<file path="src/rtl/div_unit.sv">
// div_unit: multi-cycle 32-bit radix-2 restoring divider for DIV/DIVU.
// Returns {remainder, quotient} for HI/LO. All outputs are driven from flops,
// so the EX stall request built from ready_o has no combinational path from inputs.
module div_unit (
  input  logic        clk,
  input  logic        rst,
  input  logic        signed_div_i,
  input  logic [31:0] opdata1_i,
  input  logic [31:0] opdata2_i,
  input  logic        start_i,
  input  logic        annul_i,
  output logic [63:0] result_o,
  output logic        ready_o,
  output logic        busy_o
);

  typedef enum logic [1:0] {S_FREE, S_BYZERO, S_ON, S_END} state_e;

  state_e      state_q, state_d;
  logic [5:0]  cnt_q, cnt_d;
  // dvd holds the dividend magnitude. Its MSB feeds each trial subtraction.
  // Quotient bits shift into its LSB, so after 32 steps it holds the quotient.
  logic [31:0] dvd_q, dvd_d;
  logic [31:0] dvs_q, dvs_d;
  logic [31:0] rem_q, rem_d;
  logic        neg1_q, neg1_d;
  logic        neg2_q, neg2_d;
  logic        sgn_q, sgn_d;
  logic [63:0] result_q, result_d;
  logic        ready_q, ready_d;

  logic [32:0] trial;
  logic [31:0] q_fix, r_fix;

  // State and datapath registers; reset wins over everything
  always_ff @(posedge clk) begin
    if (rst) begin
      state_q  <= S_FREE;
      cnt_q    <= 6'd0;
      dvd_q    <= 32'd0;
      dvs_q    <= 32'd0;
      rem_q    <= 32'd0;
      neg1_q   <= 1'b0;
      neg2_q   <= 1'b0;
      sgn_q    <= 1'b0;
      result_q <= 64'd0;
      ready_q  <= 1'b0;
    end else begin
      state_q  <= state_d;
      cnt_q    <= cnt_d;
      dvd_q    <= dvd_d;
      dvs_q    <= dvs_d;
      rem_q    <= rem_d;
      neg1_q   <= neg1_d;
      neg2_q   <= neg2_d;
      sgn_q    <= sgn_d;
      result_q <= result_d;
      ready_q  <= ready_d;
    end
  end

  // Next-state selection
  always_comb begin
    state_d = state_q;
    case (state_q)
      S_FREE:   if (start_i && !annul_i) state_d = (opdata2_i == 32'd0) ? S_BYZERO : S_ON;
      S_BYZERO: state_d = S_END;
      S_ON:     if (annul_i) state_d = S_FREE;
                else if (cnt_q == 6'd32) state_d = S_END;
      S_END:    if (!start_i) state_d = S_FREE;
      default:  state_d = S_FREE;
    endcase
  end

  // Iteration datapath and registered outputs
  always_comb begin
    cnt_d    = cnt_q;
    dvd_d    = dvd_q;
    dvs_d    = dvs_q;
    rem_d    = rem_q;
    neg1_d   = neg1_q;
    neg2_d   = neg2_q;
    sgn_d    = sgn_q;
    result_d = result_q;
    ready_d  = ready_q;

    trial = {rem_q, dvd_q[31]} - {1'b0, dvs_q};
    // Quotient is negative when signs differ. The remainder follows the dividend's sign.
    q_fix = (sgn_q && (neg1_q ^ neg2_q)) ? (32'd0 - dvd_q) : dvd_q;
    r_fix = (sgn_q && neg1_q) ? (32'd0 - rem_q) : rem_q;

    case (state_q)
      S_FREE: begin
        ready_d  = 1'b0;
        result_d = 64'd0;
        if (start_i && !annul_i && opdata2_i != 32'd0) begin
          dvd_d  = (signed_div_i && opdata1_i[31]) ? (32'd0 - opdata1_i) : opdata1_i;
          dvs_d  = (signed_div_i && opdata2_i[31]) ? (32'd0 - opdata2_i) : opdata2_i;
          neg1_d = opdata1_i[31];
          neg2_d = opdata2_i[31];
          sgn_d  = signed_div_i;
          rem_d  = 32'd0;
          cnt_d  = 6'd0;
        end
      end
      S_BYZERO: begin
        ready_d  = 1'b0;
        result_d = 64'd0;
      end
      S_ON: begin
        if (annul_i) begin
          ready_d  = 1'b0;
          result_d = 64'd0;
        end else if (cnt_q != 6'd32) begin
          rem_d = trial[32] ? {rem_q[30:0], dvd_q[31]} : trial[31:0];
          dvd_d = {dvd_q[30:0], ~trial[32]};
          cnt_d = cnt_q + 6'd1;
        end else begin
          // One extra cycle after the 32nd step applies the sign fix and presents the result
          result_d = {r_fix, q_fix};
          ready_d  = 1'b1;
        end
      end
      S_END: begin
        if (!start_i) begin
          ready_d  = 1'b0;
          result_d = 64'd0;
        end else begin
          // The divide-by-zero path reaches END with ready low and raises it here
          ready_d = 1'b1;
        end
      end
      default: begin
        ready_d  = 1'b0;
        result_d = 64'd0;
      end
    endcase
  end

  assign result_o = result_q;
  assign ready_o  = ready_q;
  assign busy_o   = (state_q != S_FREE);

endmodule
</file>
<file path="config.mk">
export PLATFORM = asap7
export DESIGN_NAME = div_unit
export DESIGN_NICKNAME = d
export VERILOG_FILES = /design/src/rtl/div_unit.sv
export SDC_FILE = /design/constraint.sdc
export NUM_CORES = 1
export LEC_CHECK = 0
export ABC_AREA = 1
export BUFFER_PORTS_ARGS = -buffer_cell BUFx3_ASAP7_75t_R
export CORE_ASPECT_RATIO = 0.8
export CORE_MARGIN = 1
export CORE_UTILIZATION = 30
export CORNER = BC
export CTS_BUF_LIST = BUFx16f_ASAP7_75t_R
export DETAILED_ROUTE_END_ITERATION = 8
export PLACE_DENSITY = 0.53
export SETUP_SLACK_MARGIN = 20.0
export SYNTH_ARGS = -nofsm -noshare
export SYNTH_HDL_FRONTEND = slang
export SYNTH_SLANG_ARGS = --single-unit
</file>
<file path="constraint.sdc">
# times in ps, capacitances in fF
create_clock -name clk -period 261 [get_ports clk]
set_clock_uncertainty 15 [all_clocks]
set_input_delay 52.2 -clock clk [delete_from_list [all_inputs] [get_ports clk]]
set_output_delay 52.2 -clock clk [all_outputs]
set_load 10 [all_outputs]
</file>
==> results.sh, run 1 <==
export IMPL_fp_coreArea_sq_um=744
export IMPL_grt_start_max_net_pins=63
export IMPL_clkSlewWorstSetupHoldPaths_ps=12
export IMPL_synth_seq_cells=172
export IMPL_timing_final_crit_share=1.07
export IMPL_grt_use_m4=0.0245
export IMPL_final_hold_viol_count=0
export IMPL_wl_per_cell_um=2.24
export IMPL_worstSetupStartpointType="register"
export IMPL_grt_use_total=0.0834
export IMPL_fin_setup_tns_ps=-488
export IMPL_hp_class="in -> reg"
export IMPL_arrival_ps=299
export IMPL_synth_nets=2087
export IMPL_netlist_area_sq_um=225
export IMPL_design_portCount=135
export IMPL_cap_violations=0
export IMPL_hold_depth=3
export IMPL_vdd_drop_max_v=0.00607
export IMPL_fillCellCount=3749
export IMPL_required_ps=281
export IMPL_m3_usage=0.145
export IMPL_die_height_um=26.5
export IMPL_cts_tree="done"
export IMPL_cts_sinks=172
export IMPL_worstSetupPathType="reg -> reg"
export IMPL_antenna_cells=0
export IMPL_die_w_um=32.6
export IMPL_finalSetupViolCount=33
export IMPL_drive_gt1_frac=0.369
export IMPL_cts_htree_levels=4
export IMPL_num_vias=17893
export IMPL_fin_ws_ps=-17.9
export IMPL_gr_total_overflow=0
export IMPL_globalplace_congestion=0.599
export IMPL_grt_pass1_wl_mm=9.01
export IMPL_drc=0
export IMPL_post_dp_hpwl_mm=5.02
export IMPL_cts_buffer_depth=2
export IMPL_ant_nets=0
export IMPL_ys_seq_area_frac=0.223
export IMPL_ys_types=34
export IMPL_areaGrowthSynthToFinish_pct=25.7
export IMPL_grt_pass1_vias=16378
export IMPL_endpoint_kind="register"
export IMPL_ys_warn_count=1
export IMPL_ys_flop_type="DFFHQNx1"
export IMPL_cp_max_fo=6
export IMPL_post_route_util=0.381
export IMPL_rsz0062_at_grt="true"
export IMPL_tightest_slew_ps=116
export IMPL_p_per_area_mw_per_mm2=14200
export IMPL_num_rows=90
export IMPL_power_total_mw=4.03
export IMPL_clk_latency_ps=52
export IMPL_nets=2504
export IMPL_drt_pass1_iter_count=3
export IMPL_synth_avg_cell_area_sq_um=0.112
export IMPL_grtUsagem2=0.225
export IMPL_violations="setup timing"
export IMPL_portBuffers=134
export IMPL_fin_hold_ws_ps=7.12
export IMPL_asyncSetResetFlopFracSynth=0
export IMPL_routed_wl_mm=6.00
export IMPL_pre_cts_ws_ps=-14.6
export IMPL_initial_core_util=0.303
export IMPL_busiest_layer="M2"
export IMPL_die_area_sq_um=866
export IMPL_cts_root_buf="BUFx16f"
export IMPL_outcome="finished, violations left"
export IMPL_synth_cells=2017
export IMPL_reg2regPathDepth=13
export IMPL_numCtsBuffers=17
export IMPL_min_period_ps=279
export IMPL_viasPerCell=6.69
export IMPL_slew_violations=0
export IMPL_fmax_mhz=3590
export IMPL_drt_iter0_markers=177
export IMPL_slew_headroom=0.637
export IMPL_p_leak_nw=212
-- Yosys cell counts (19+ instances only) --
master      n  area (sq um)
XOR2x2     97          15.6
INVx1     276          12.1
BUFx3      19          1.66
NOR2x1    181          15.8
DFFHQNx1  172          50.2
NAND2x1   269          23.5
OAI21x1   121          14.1
XNOR2x2    29          4.65
NAND3x1    22          3.53
AND2x2    106          9.27
AO21x1    152          13.3
AND3x1     57          4.99
BUFx2      78          5.69
OA21x2     52          5.31
AOI21x1   280          32.7
-- cell usage in the layout, fill, tap and decap left out, types with 7 or more instances in the layout --
cell / n
INVx2: 12
AOI21x1: 280
INVx1: 269
OAI21x1: 121
XNOR2x2: 29
BUFx6f: 47
NOR3x1: 12
DFFHQNx2: 9
AND2x2: 101
AO21x1: 151
DFFHQNx1: 163
AND4x1: 14
BUFx16f: 20
BUFx3: 449
OA21x2: 52
NOR2x1: 176
AND3x1: 53
OR2x2: 7
NAND2x1: 254
NOR2x2: 13
OR4x1: 16
XOR2x2: 97
NAND3x1: 19
NAND2x2: 24
-- cells by family (layout without fill, tap and decap cells) --
logic type,count (synthesis),in the layout,share of synthesized area
flops,172,172,0.223
buf+inv,390,820,0.0938
compound gates,618,618,0.298
xor+xnor,127,127,0.0904
simple gates,709,709,0.294
fa+ha+maj,1,1,0.000906
-- area by class of cell --
| class | count | area, sq um | share of cell area |
|---|---|---|---|
| clock buffers | 20 | 6.42 | 0.0226 |
| inverters | 283 | 12.7 | 0.0447 |
| multi-input cells | 1455 | 157 | 0.554 |
| repair buffers | 505 | 47.9 | 0.169 |
| well taps | 226 | 6.59 | 0.0233 |
| clock inverters | 12 | 2.52 | 0.00891 |
| flip-flops and latches | 172 | 50.3 | 0.178 |
-- registers in the layout (all words and copies together), names as in the netlist --
name and count:
cnt_q 6, neg1_q 1, neg2_q 1, dvd_q 32, ready_o 1, sgn_q 1, result_o 64, rem_q 32
dvs_q 32, state_q 2
-- per-layer routing --
metal / vias to the layer above / routed length [um]
M1: 7298 / -
M2: 9744 / 2870
M3: 745 / 2550
M4: 106 / 482
M5: 0 / 98
M6: 0 / 0
M7: - / 0
-- where the power goes --
part / leakage, nW / switching [mW] / total [mW] / internal (mW)
logic: 176 / 0.888 / 1.64 / 0.749
registers: 28.6 / 0.0644 / 1.14 / 1.08
clock network: 7.59 / 0.516 / 1.25 / 0.738
-- critical path: stages, from the launching register on --
cell	delay, ps
DFFHQNx1	50
XNOR2x2	34
NAND2x2	13
NOR2x1	14
INVx1	13
OAI21x1	12
INVx1	11
AOI21x1	12
OAI21x1	14
NAND2x2	18
BUFx6f	20
AOI21x1	11
NAND2x1	11
AOI21x1	9
-- worst paths after layout --
check	end	slack [ps]	startpoint
min reg2reg	cnt_q[3]	22	cnt_q[3]
max reg2reg	rem_q[26]	-18	dvs_q[15]
min	dvd_q[23]	7	opdata1_i[23]
max	rem_q[26]	-18	dvs_q[15]
-- stage by stage --
| stage | area, sq um | instances |
|---|---|---|
| floorplan | 227 | 2017 |
| global placement | 267 | 2596 |
| detailed placement | 267 | 2596 |
| CTS | 280 | 2653 |
| global route | 283 | 2673 |
| finish | 283 | 2673 |
-- what timing repair did --
item / in CTS / in global routing
setup buffers: 20 / 19
hold endpoints to repair: 3 / 0
gates cloned: 2 / 1
pin swaps: 48 / 74
resized for setup: 40 / 35
hold buffers: 3 / 0
endpoints found under the setup margin: 69 / 119
Power figures use the tool's default switching activity.
==> run 2: changes to the inputs <==
--- a/config.mk
+++ b/config.mk
@@ -7,14 +7,17 @@
 export LEC_CHECK = 0
 export ABC_AREA = 1
 export BUFFER_PORTS_ARGS = -buffer_cell BUFx3_ASAP7_75t_R
+export CELL_PAD_IN_SITES_DETAIL_PLACEMENT = 0
+export CELL_PAD_IN_SITES_GLOBAL_PLACEMENT = 2
 export CORE_ASPECT_RATIO = 0.8
 export CORE_MARGIN = 1
 export CORE_UTILIZATION = 30
 export CORNER = BC
 export CTS_BUF_LIST = BUFx16f_ASAP7_75t_R
 export DETAILED_ROUTE_END_ITERATION = 8
-export PLACE_DENSITY = 0.53
+export PLACE_DENSITY = 0.74
 export SETUP_SLACK_MARGIN = 20.0
 export SYNTH_ARGS = -nofsm -noshare
 export SYNTH_HDL_FRONTEND = slang
 export SYNTH_SLANG_ARGS = --single-unit
+export TNS_END_PERCENT = 10
==> run 2 against run 1 <==
  * Sequential share of layout area rose by 0.099 points
  * The flow still finishes with violations (setup timing)
  * Clock power grew 4%
  * Largest power group unchanged
  * Sequential cell count is the same
  * Critical path type unchanged
  * First-iteration DRC count increased by 3.4%
==> results.sh, run 2 (synthesis results as in run 1) <==
export IMPL_final_common_cell="BUFx3"
export IMPL_vdd_drop_max_v=0.00643
export IMPL_cap_violations=0
export IMPL_final_hold_viol_count=0
export IMPL_required_ps=280
export IMPL_cts_sinks=172
export IMPL_portBuffers=134
export IMPL_antenna_cells=0
export IMPL_wl_per_cell_um=2.31
export IMPL_areaGrowthSynthToFinish_pct=24.9
export IMPL_gr_total_overflow=0
export IMPL_layout_common_cells="BUFx3, AOI21x1, INVx1, NAND2x1, NOR2x1"
export IMPL_grt_pass1_wl_mm=9.25
export IMPL_tightest_slew_ps=167
export IMPL_grt_start_max_net_pins=68
export IMPL_fmax_mhz=3460
export IMPL_cts_buffer_depth=2
export IMPL_rsz0062_at_grt="true"
export IMPL_clk_latency_ps=64
export IMPL_drt_pass1_iter_count=4
export IMPL_largest_reg_flops=64
export IMPL_routed_wl_mm=6.13
export IMPL_num_vias=18064
export IMPL_fp_coreArea_sq_um=744
export IMPL_worstSetupPathType="reg -> reg"
export IMPL_fin_hold_ws_ps=1.16
export IMPL_grt_pass1_vias=16363
export IMPL_post_dp_hpwl_mm=5.11
export IMPL_design_portCount=135
export IMPL_slew_violations=0
export IMPL_min_period_ps=289
export IMPL_clkSlewWorstSetupHoldPaths_ps=12
export IMPL_fin_setup_tns_ps=-736
export IMPL_outcome="finished, violations left"
export IMPL_p_leak_nw=209
export IMPL_p_per_area_mw_per_mm2=14500
export IMPL_cts_root_buf="BUFx16f"
export IMPL_cts_htree_levels=4
export IMPL_die_area_sq_um=866
export IMPL_worstSetupStartpointType="register"
export IMPL_post_route_util=0.378
export IMPL_drc=0
export IMPL_die_height_um=26.5
export IMPL_violations="setup timing"
export IMPL_endpoint_kind="register"
export IMPL_drt_iter0_markers=183
export IMPL_slew_headroom=0.479
export IMPL_drive_gt1_frac=0.364
export IMPL_numCtsBuffers=17
export IMPL_fin_ws_ps=-28.2
export IMPL_grt_use_total=0.0860
export IMPL_pre_cts_ws_ps=-15.8
export IMPL_cts_tree="done"
export IMPL_timing_final_crit_share=1.11
export IMPL_arrival_ps=308
export IMPL_ant_nets=0
export IMPL_globalplace_congestion=0.587
export IMPL_nets=2490
export IMPL_viasPerCell=6.79
export IMPL_initial_core_util=0.303
export IMPL_num_rows=90
export IMPL_hp_class="in -> reg"
export IMPL_die_w_um=32.6
export IMPL_finalSetupViolCount=37
export IMPL_cp_max_fo=3
## run 2: power breakdown
part           internal [mW]  switching, mW
Combinational          0.735          0.894
Sequential              1.08         0.0633
Clock                  0.779          0.520
Total                   2.59           1.48
## run 2: through the flow
stage | total power, mW | cell area [sq um] | instances
final | 4.07 | 281 | 2659
after global routing | 4.19 | 281 | 2659
after CTS | 4.06 | 279 | 2659
after detailed placement | 2.73 | 267 | 2602
after floorplan | 2.32 | 226 | 2017
after global placement | 2.72 | 267 | 2602
## run 2: final cells by class
cell class / instances / area (sq um)
Timing Repair Buffer: 491 / 46.6
Fill cell: 3781 / 463
Clock inverter: 11 / 2.10
Multi-Input combinational cell: 1455 / 156
Clock buffer: 21 / 6.74
Tap cell: 226 / 6.59
Sequential cell: 172 / 50.2
Inverter: 283 / 12.7
## run 2: worst paths after layout
| kind | cells after the start | startpoint | to | slack [ps] |
|---|---|---|---|---|
| max | 13 | dvs_q[11] | rem_q[21] | -28 |
| min | 4 | opdata1_i[6] | dvd_q[6] | 1 |
| max reg2reg | 13 | dvs_q[11] | rem_q[21] | -28 |
| min reg2reg | 1 | cnt_q[3] | cnt_q[3] | 21 |
## run 2: routing by layer
layer  routed length (um)  GRT usage  share of wire  up-vias
M4                    496     0.0209          0.081       98
M5                    101     0.0152          0.016        0
M7                      0          0              0        -
M1                      -          -              -     7269
M6                      0          0              0        0
M2                   3040      0.241           0.49     9886
M3                   2500      0.144           0.41      811
## run 2: critical path, cell delays in order, from the launching register on
cell      delay [ps]
DFFHQNx1          45
XNOR2x2           31
BUFx3             15
NAND2x1           16
NOR2x1            15
INVx1             18
NOR2x1            12
NAND2x1           19
AOI21x1           14
NOR3x1            10
NOR2x1            15
NAND2x1           12
NAND2x1            9
AOI21x1           10
## run 2: timing repair
action                                  4_1_cts  5_1_grt
endpoints found under the hold margin        15        0
gates resized for setup                      41       38
cloned                                        1        0
hold buffers                                 19        0
setup buffers                                 5        0
pin swaps                                    95       51
endpoints found under the setup margin       98      133
==> run 3: changes to the inputs <==
--- a/config.mk
+++ b/config.mk
@@ -9,13 +9,12 @@
 export BUFFER_PORTS_ARGS = -buffer_cell BUFx3_ASAP7_75t_R
 export CELL_PAD_IN_SITES_DETAIL_PLACEMENT = 0
 export CELL_PAD_IN_SITES_GLOBAL_PLACEMENT = 2
-export CORE_ASPECT_RATIO = 0.8
 export CORE_MARGIN = 1
 export CORE_UTILIZATION = 30
 export CORNER = BC
 export CTS_BUF_LIST = BUFx16f_ASAP7_75t_R
 export DETAILED_ROUTE_END_ITERATION = 8
-export PLACE_DENSITY = 0.74
+export PLACE_DENSITY = 0.71
 export SETUP_SLACK_MARGIN = 20.0
 export SYNTH_ARGS = -nofsm -noshare
 export SYNTH_HDL_FRONTEND = slang
==> constraint.sdc (replaced) <==
# times in ps, capacitances in fF
create_clock -name clk -period 310 [get_ports clk]
set_clock_uncertainty 15 [all_clocks]
set_input_delay 62 -clock clk [delete_from_list [all_inputs] [get_ports clk]]
set_output_delay 62 -clock clk [all_outputs]
set_load 10 [all_outputs]
==> run 3 against run 2 <==
  * Die area is essentially flat
  * Clock power shrank 23%
  * Total power shrank 23%
  * The run still ends with setup timing unresolved
  * Setup slack gained 26 ps
  * Highest routed layer unchanged
  * First-iteration DRC count shrank 2.2%
  * Critical endpoint is now rem_q[18]
==> results.sh, run 3 (synthesis results as in run 1) <==
export IMPL_vdd_drop_max_v=0.00710
export IMPL_num_rows=101
export IMPL_grt_pass1_wl_mm=8.81
export IMPL_wl_per_cell_um=2.38
export IMPL_min_period_ps=313
export IMPL_tightest_slew_ps=135
export IMPL_antenna_cells=0
export IMPL_numCtsBuffers=17
export IMPL_cap_violations=0
export IMPL_cts_tree="done"
export IMPL_worstSetupPathType="reg -> reg"
export IMPL_design_portCount=135
export IMPL_routed_wl_mm=5.85
export IMPL_slew_headroom=0.577
export IMPL_viasPerCell=6.82
export IMPL_initial_core_util=0.302
export IMPL_outcome="finished, violations left"
export IMPL_endpoint_kind="register"
export IMPL_post_dp_hpwl_mm=4.82
export IMPL_cts_root_buf="BUFx16f"
export IMPL_die_w_um=29.4
export IMPL_required_ps=327
export IMPL_slew_violations=0
export IMPL_fin_ws_ps=-2.67
export IMPL_die_area_sq_um=865
export IMPL_grt_pass1_vias=15610
export IMPL_grt_start_max_net_pins=41
export IMPL_drt_iter0_markers=179
export IMPL_cpPeakStageDelay_ps=40
export IMPL_final_common_cell="AOI21x1"
export IMPL_final_area_sq_um=257
export IMPL_rsz0062_at_grt="true"
export IMPL_globalplace_congestion=0.580
export IMPL_cts_sinks=172
export IMPL_cp_max_fo=9
export IMPL_worstSetupStartpointType="register"
export IMPL_timing_final_crit_share=1.01
export IMPL_drive_gt1_frac=0.286
export IMPL_fin_setup_tns_ps=-18.0
export IMPL_place_area_sq_um=247
export IMPL_areaGrowthSynthToFinish_pct=13.9
export IMPL_p_per_area_mw_per_mm2=12200
export IMPL_nets=2261
export IMPL_gr_total_overflow=0
export IMPL_portBuffers=134
export IMPL_clk_latency_ps=68
export IMPL_grt_use_total=0.0822
export IMPL_drc=0
export IMPL_num_vias=16760
export IMPL_fp_coreArea_sq_um=747
export IMPL_violations="setup timing"
export IMPL_hp_class="in -> reg"
export IMPL_cts_htree_levels=4
export IMPL_arrival_ps=329
export IMPL_finalSetupViolCount=13
export IMPL_path_cells="INVx1 -> NAND2x1 -> FAx1 -> INVx1 -> OAI21x1 -> AOI21x1 -> NAND2x1 -> AOI21x1 -> OAI21x1 -> NAND3x1 -> NAND2x2 -> BUFx12f -> NAND2x2 -> NAND2x1 -> AOI21x1"
export IMPL_die_height_um=29.4
export IMPL_p_leak_nw=180
export IMPL_clkSlewWorstSetupHoldPaths_ps=15
export IMPL_cpMaxStageDelayCell="DFFHQNx1"
export IMPL_drt_pass1_iter_count=4
export IMPL_cts_buffer_depth=2
export IMPL_final_hold_viol_count=0
export IMPL_ant_nets=0
export IMPL_layout_common_cells="AOI21x1, INVx1, NAND2x1, BUFx3, NOR2x1"
export IMPL_largest_reg_flops=64
export IMPL_fmax_mhz=3200
## run 3: cell count changes in the layout (fill, tap and decap cells not counted), sizes merged
cell,before,now
CKINVDC,4,0
BUF,512,281
INV,290,295
## run 3: layout make-up
type,count,area [sq um]
multi-input cells,1455,155
clock inverters,12,1.05
flip-flops and latches,172,50.3
well taps,253,7.38
clock buffers,19,6.09
repair buffers,262,24.7
fillers,3759,490
inverters,283,12.5
## run 3: repair_timing
action	CTS	global route
endpoints found under the hold margin	3	2
hold buffers	3	2
cloned	0	1
endpoints found under the setup margin	33	81
pin swaps	4	26
resized for setup	10	21
setup buffers	4	7
## run 3: layer usage
metal	global-route usage	up-vias	routed length, um
M1	-	6815	-
M2	0.214	9299	2740
M3	0.155	555	2660
M4	0.0186	91	349
M5	0.0143	0	99
M6	0	0	0
M7	0	-	0
## run 3: final timing paths
check                                    from   endpoint  slack [ps]  cells after the start
worst min register to register       cnt_q[3]   cnt_q[3]          21                      1
worst max register to register       dvs_q[0]  rem_q[18]          -3                     15
worst max-delay path                 dvs_q[0]  rem_q[18]          -3                     15
worst min-delay path            opdata2_i[22]  dvs_q[22]           3                      3
## run 3: power by group
group          internal [mW]  leakage (nW)  switching [mW]
combinational          0.477           144           0.694
sequential             0.907          28.5          0.0639
clock                  0.592          6.98           0.407
total                   1.98           180            1.16
## run 3: per-stage QoR
stage                      util  instances  setup slack, ps  hold WS [ps]  power (mW)
after floorplan               -       2017             23.1          20.1        1.95
after global placement    0.330       2408             11.7          21.2        2.14
after detailed placement  0.330       2408             7.94          21.4        2.14
after CTS                 0.341       2446             15.7          1.55        3.14
after global routing      0.344       2456            -11.3        0.0450        3.24
final                     0.344       2456            -2.67          2.79        3.14
## run 3: worst max-delay path: cells and delay by family, from the launching register on
family          cells  cell delay, ps
compound gates      5              63
fa+ha+maj           1              26
buf+inv             3              47
flops               1              40
simple gates        6              79
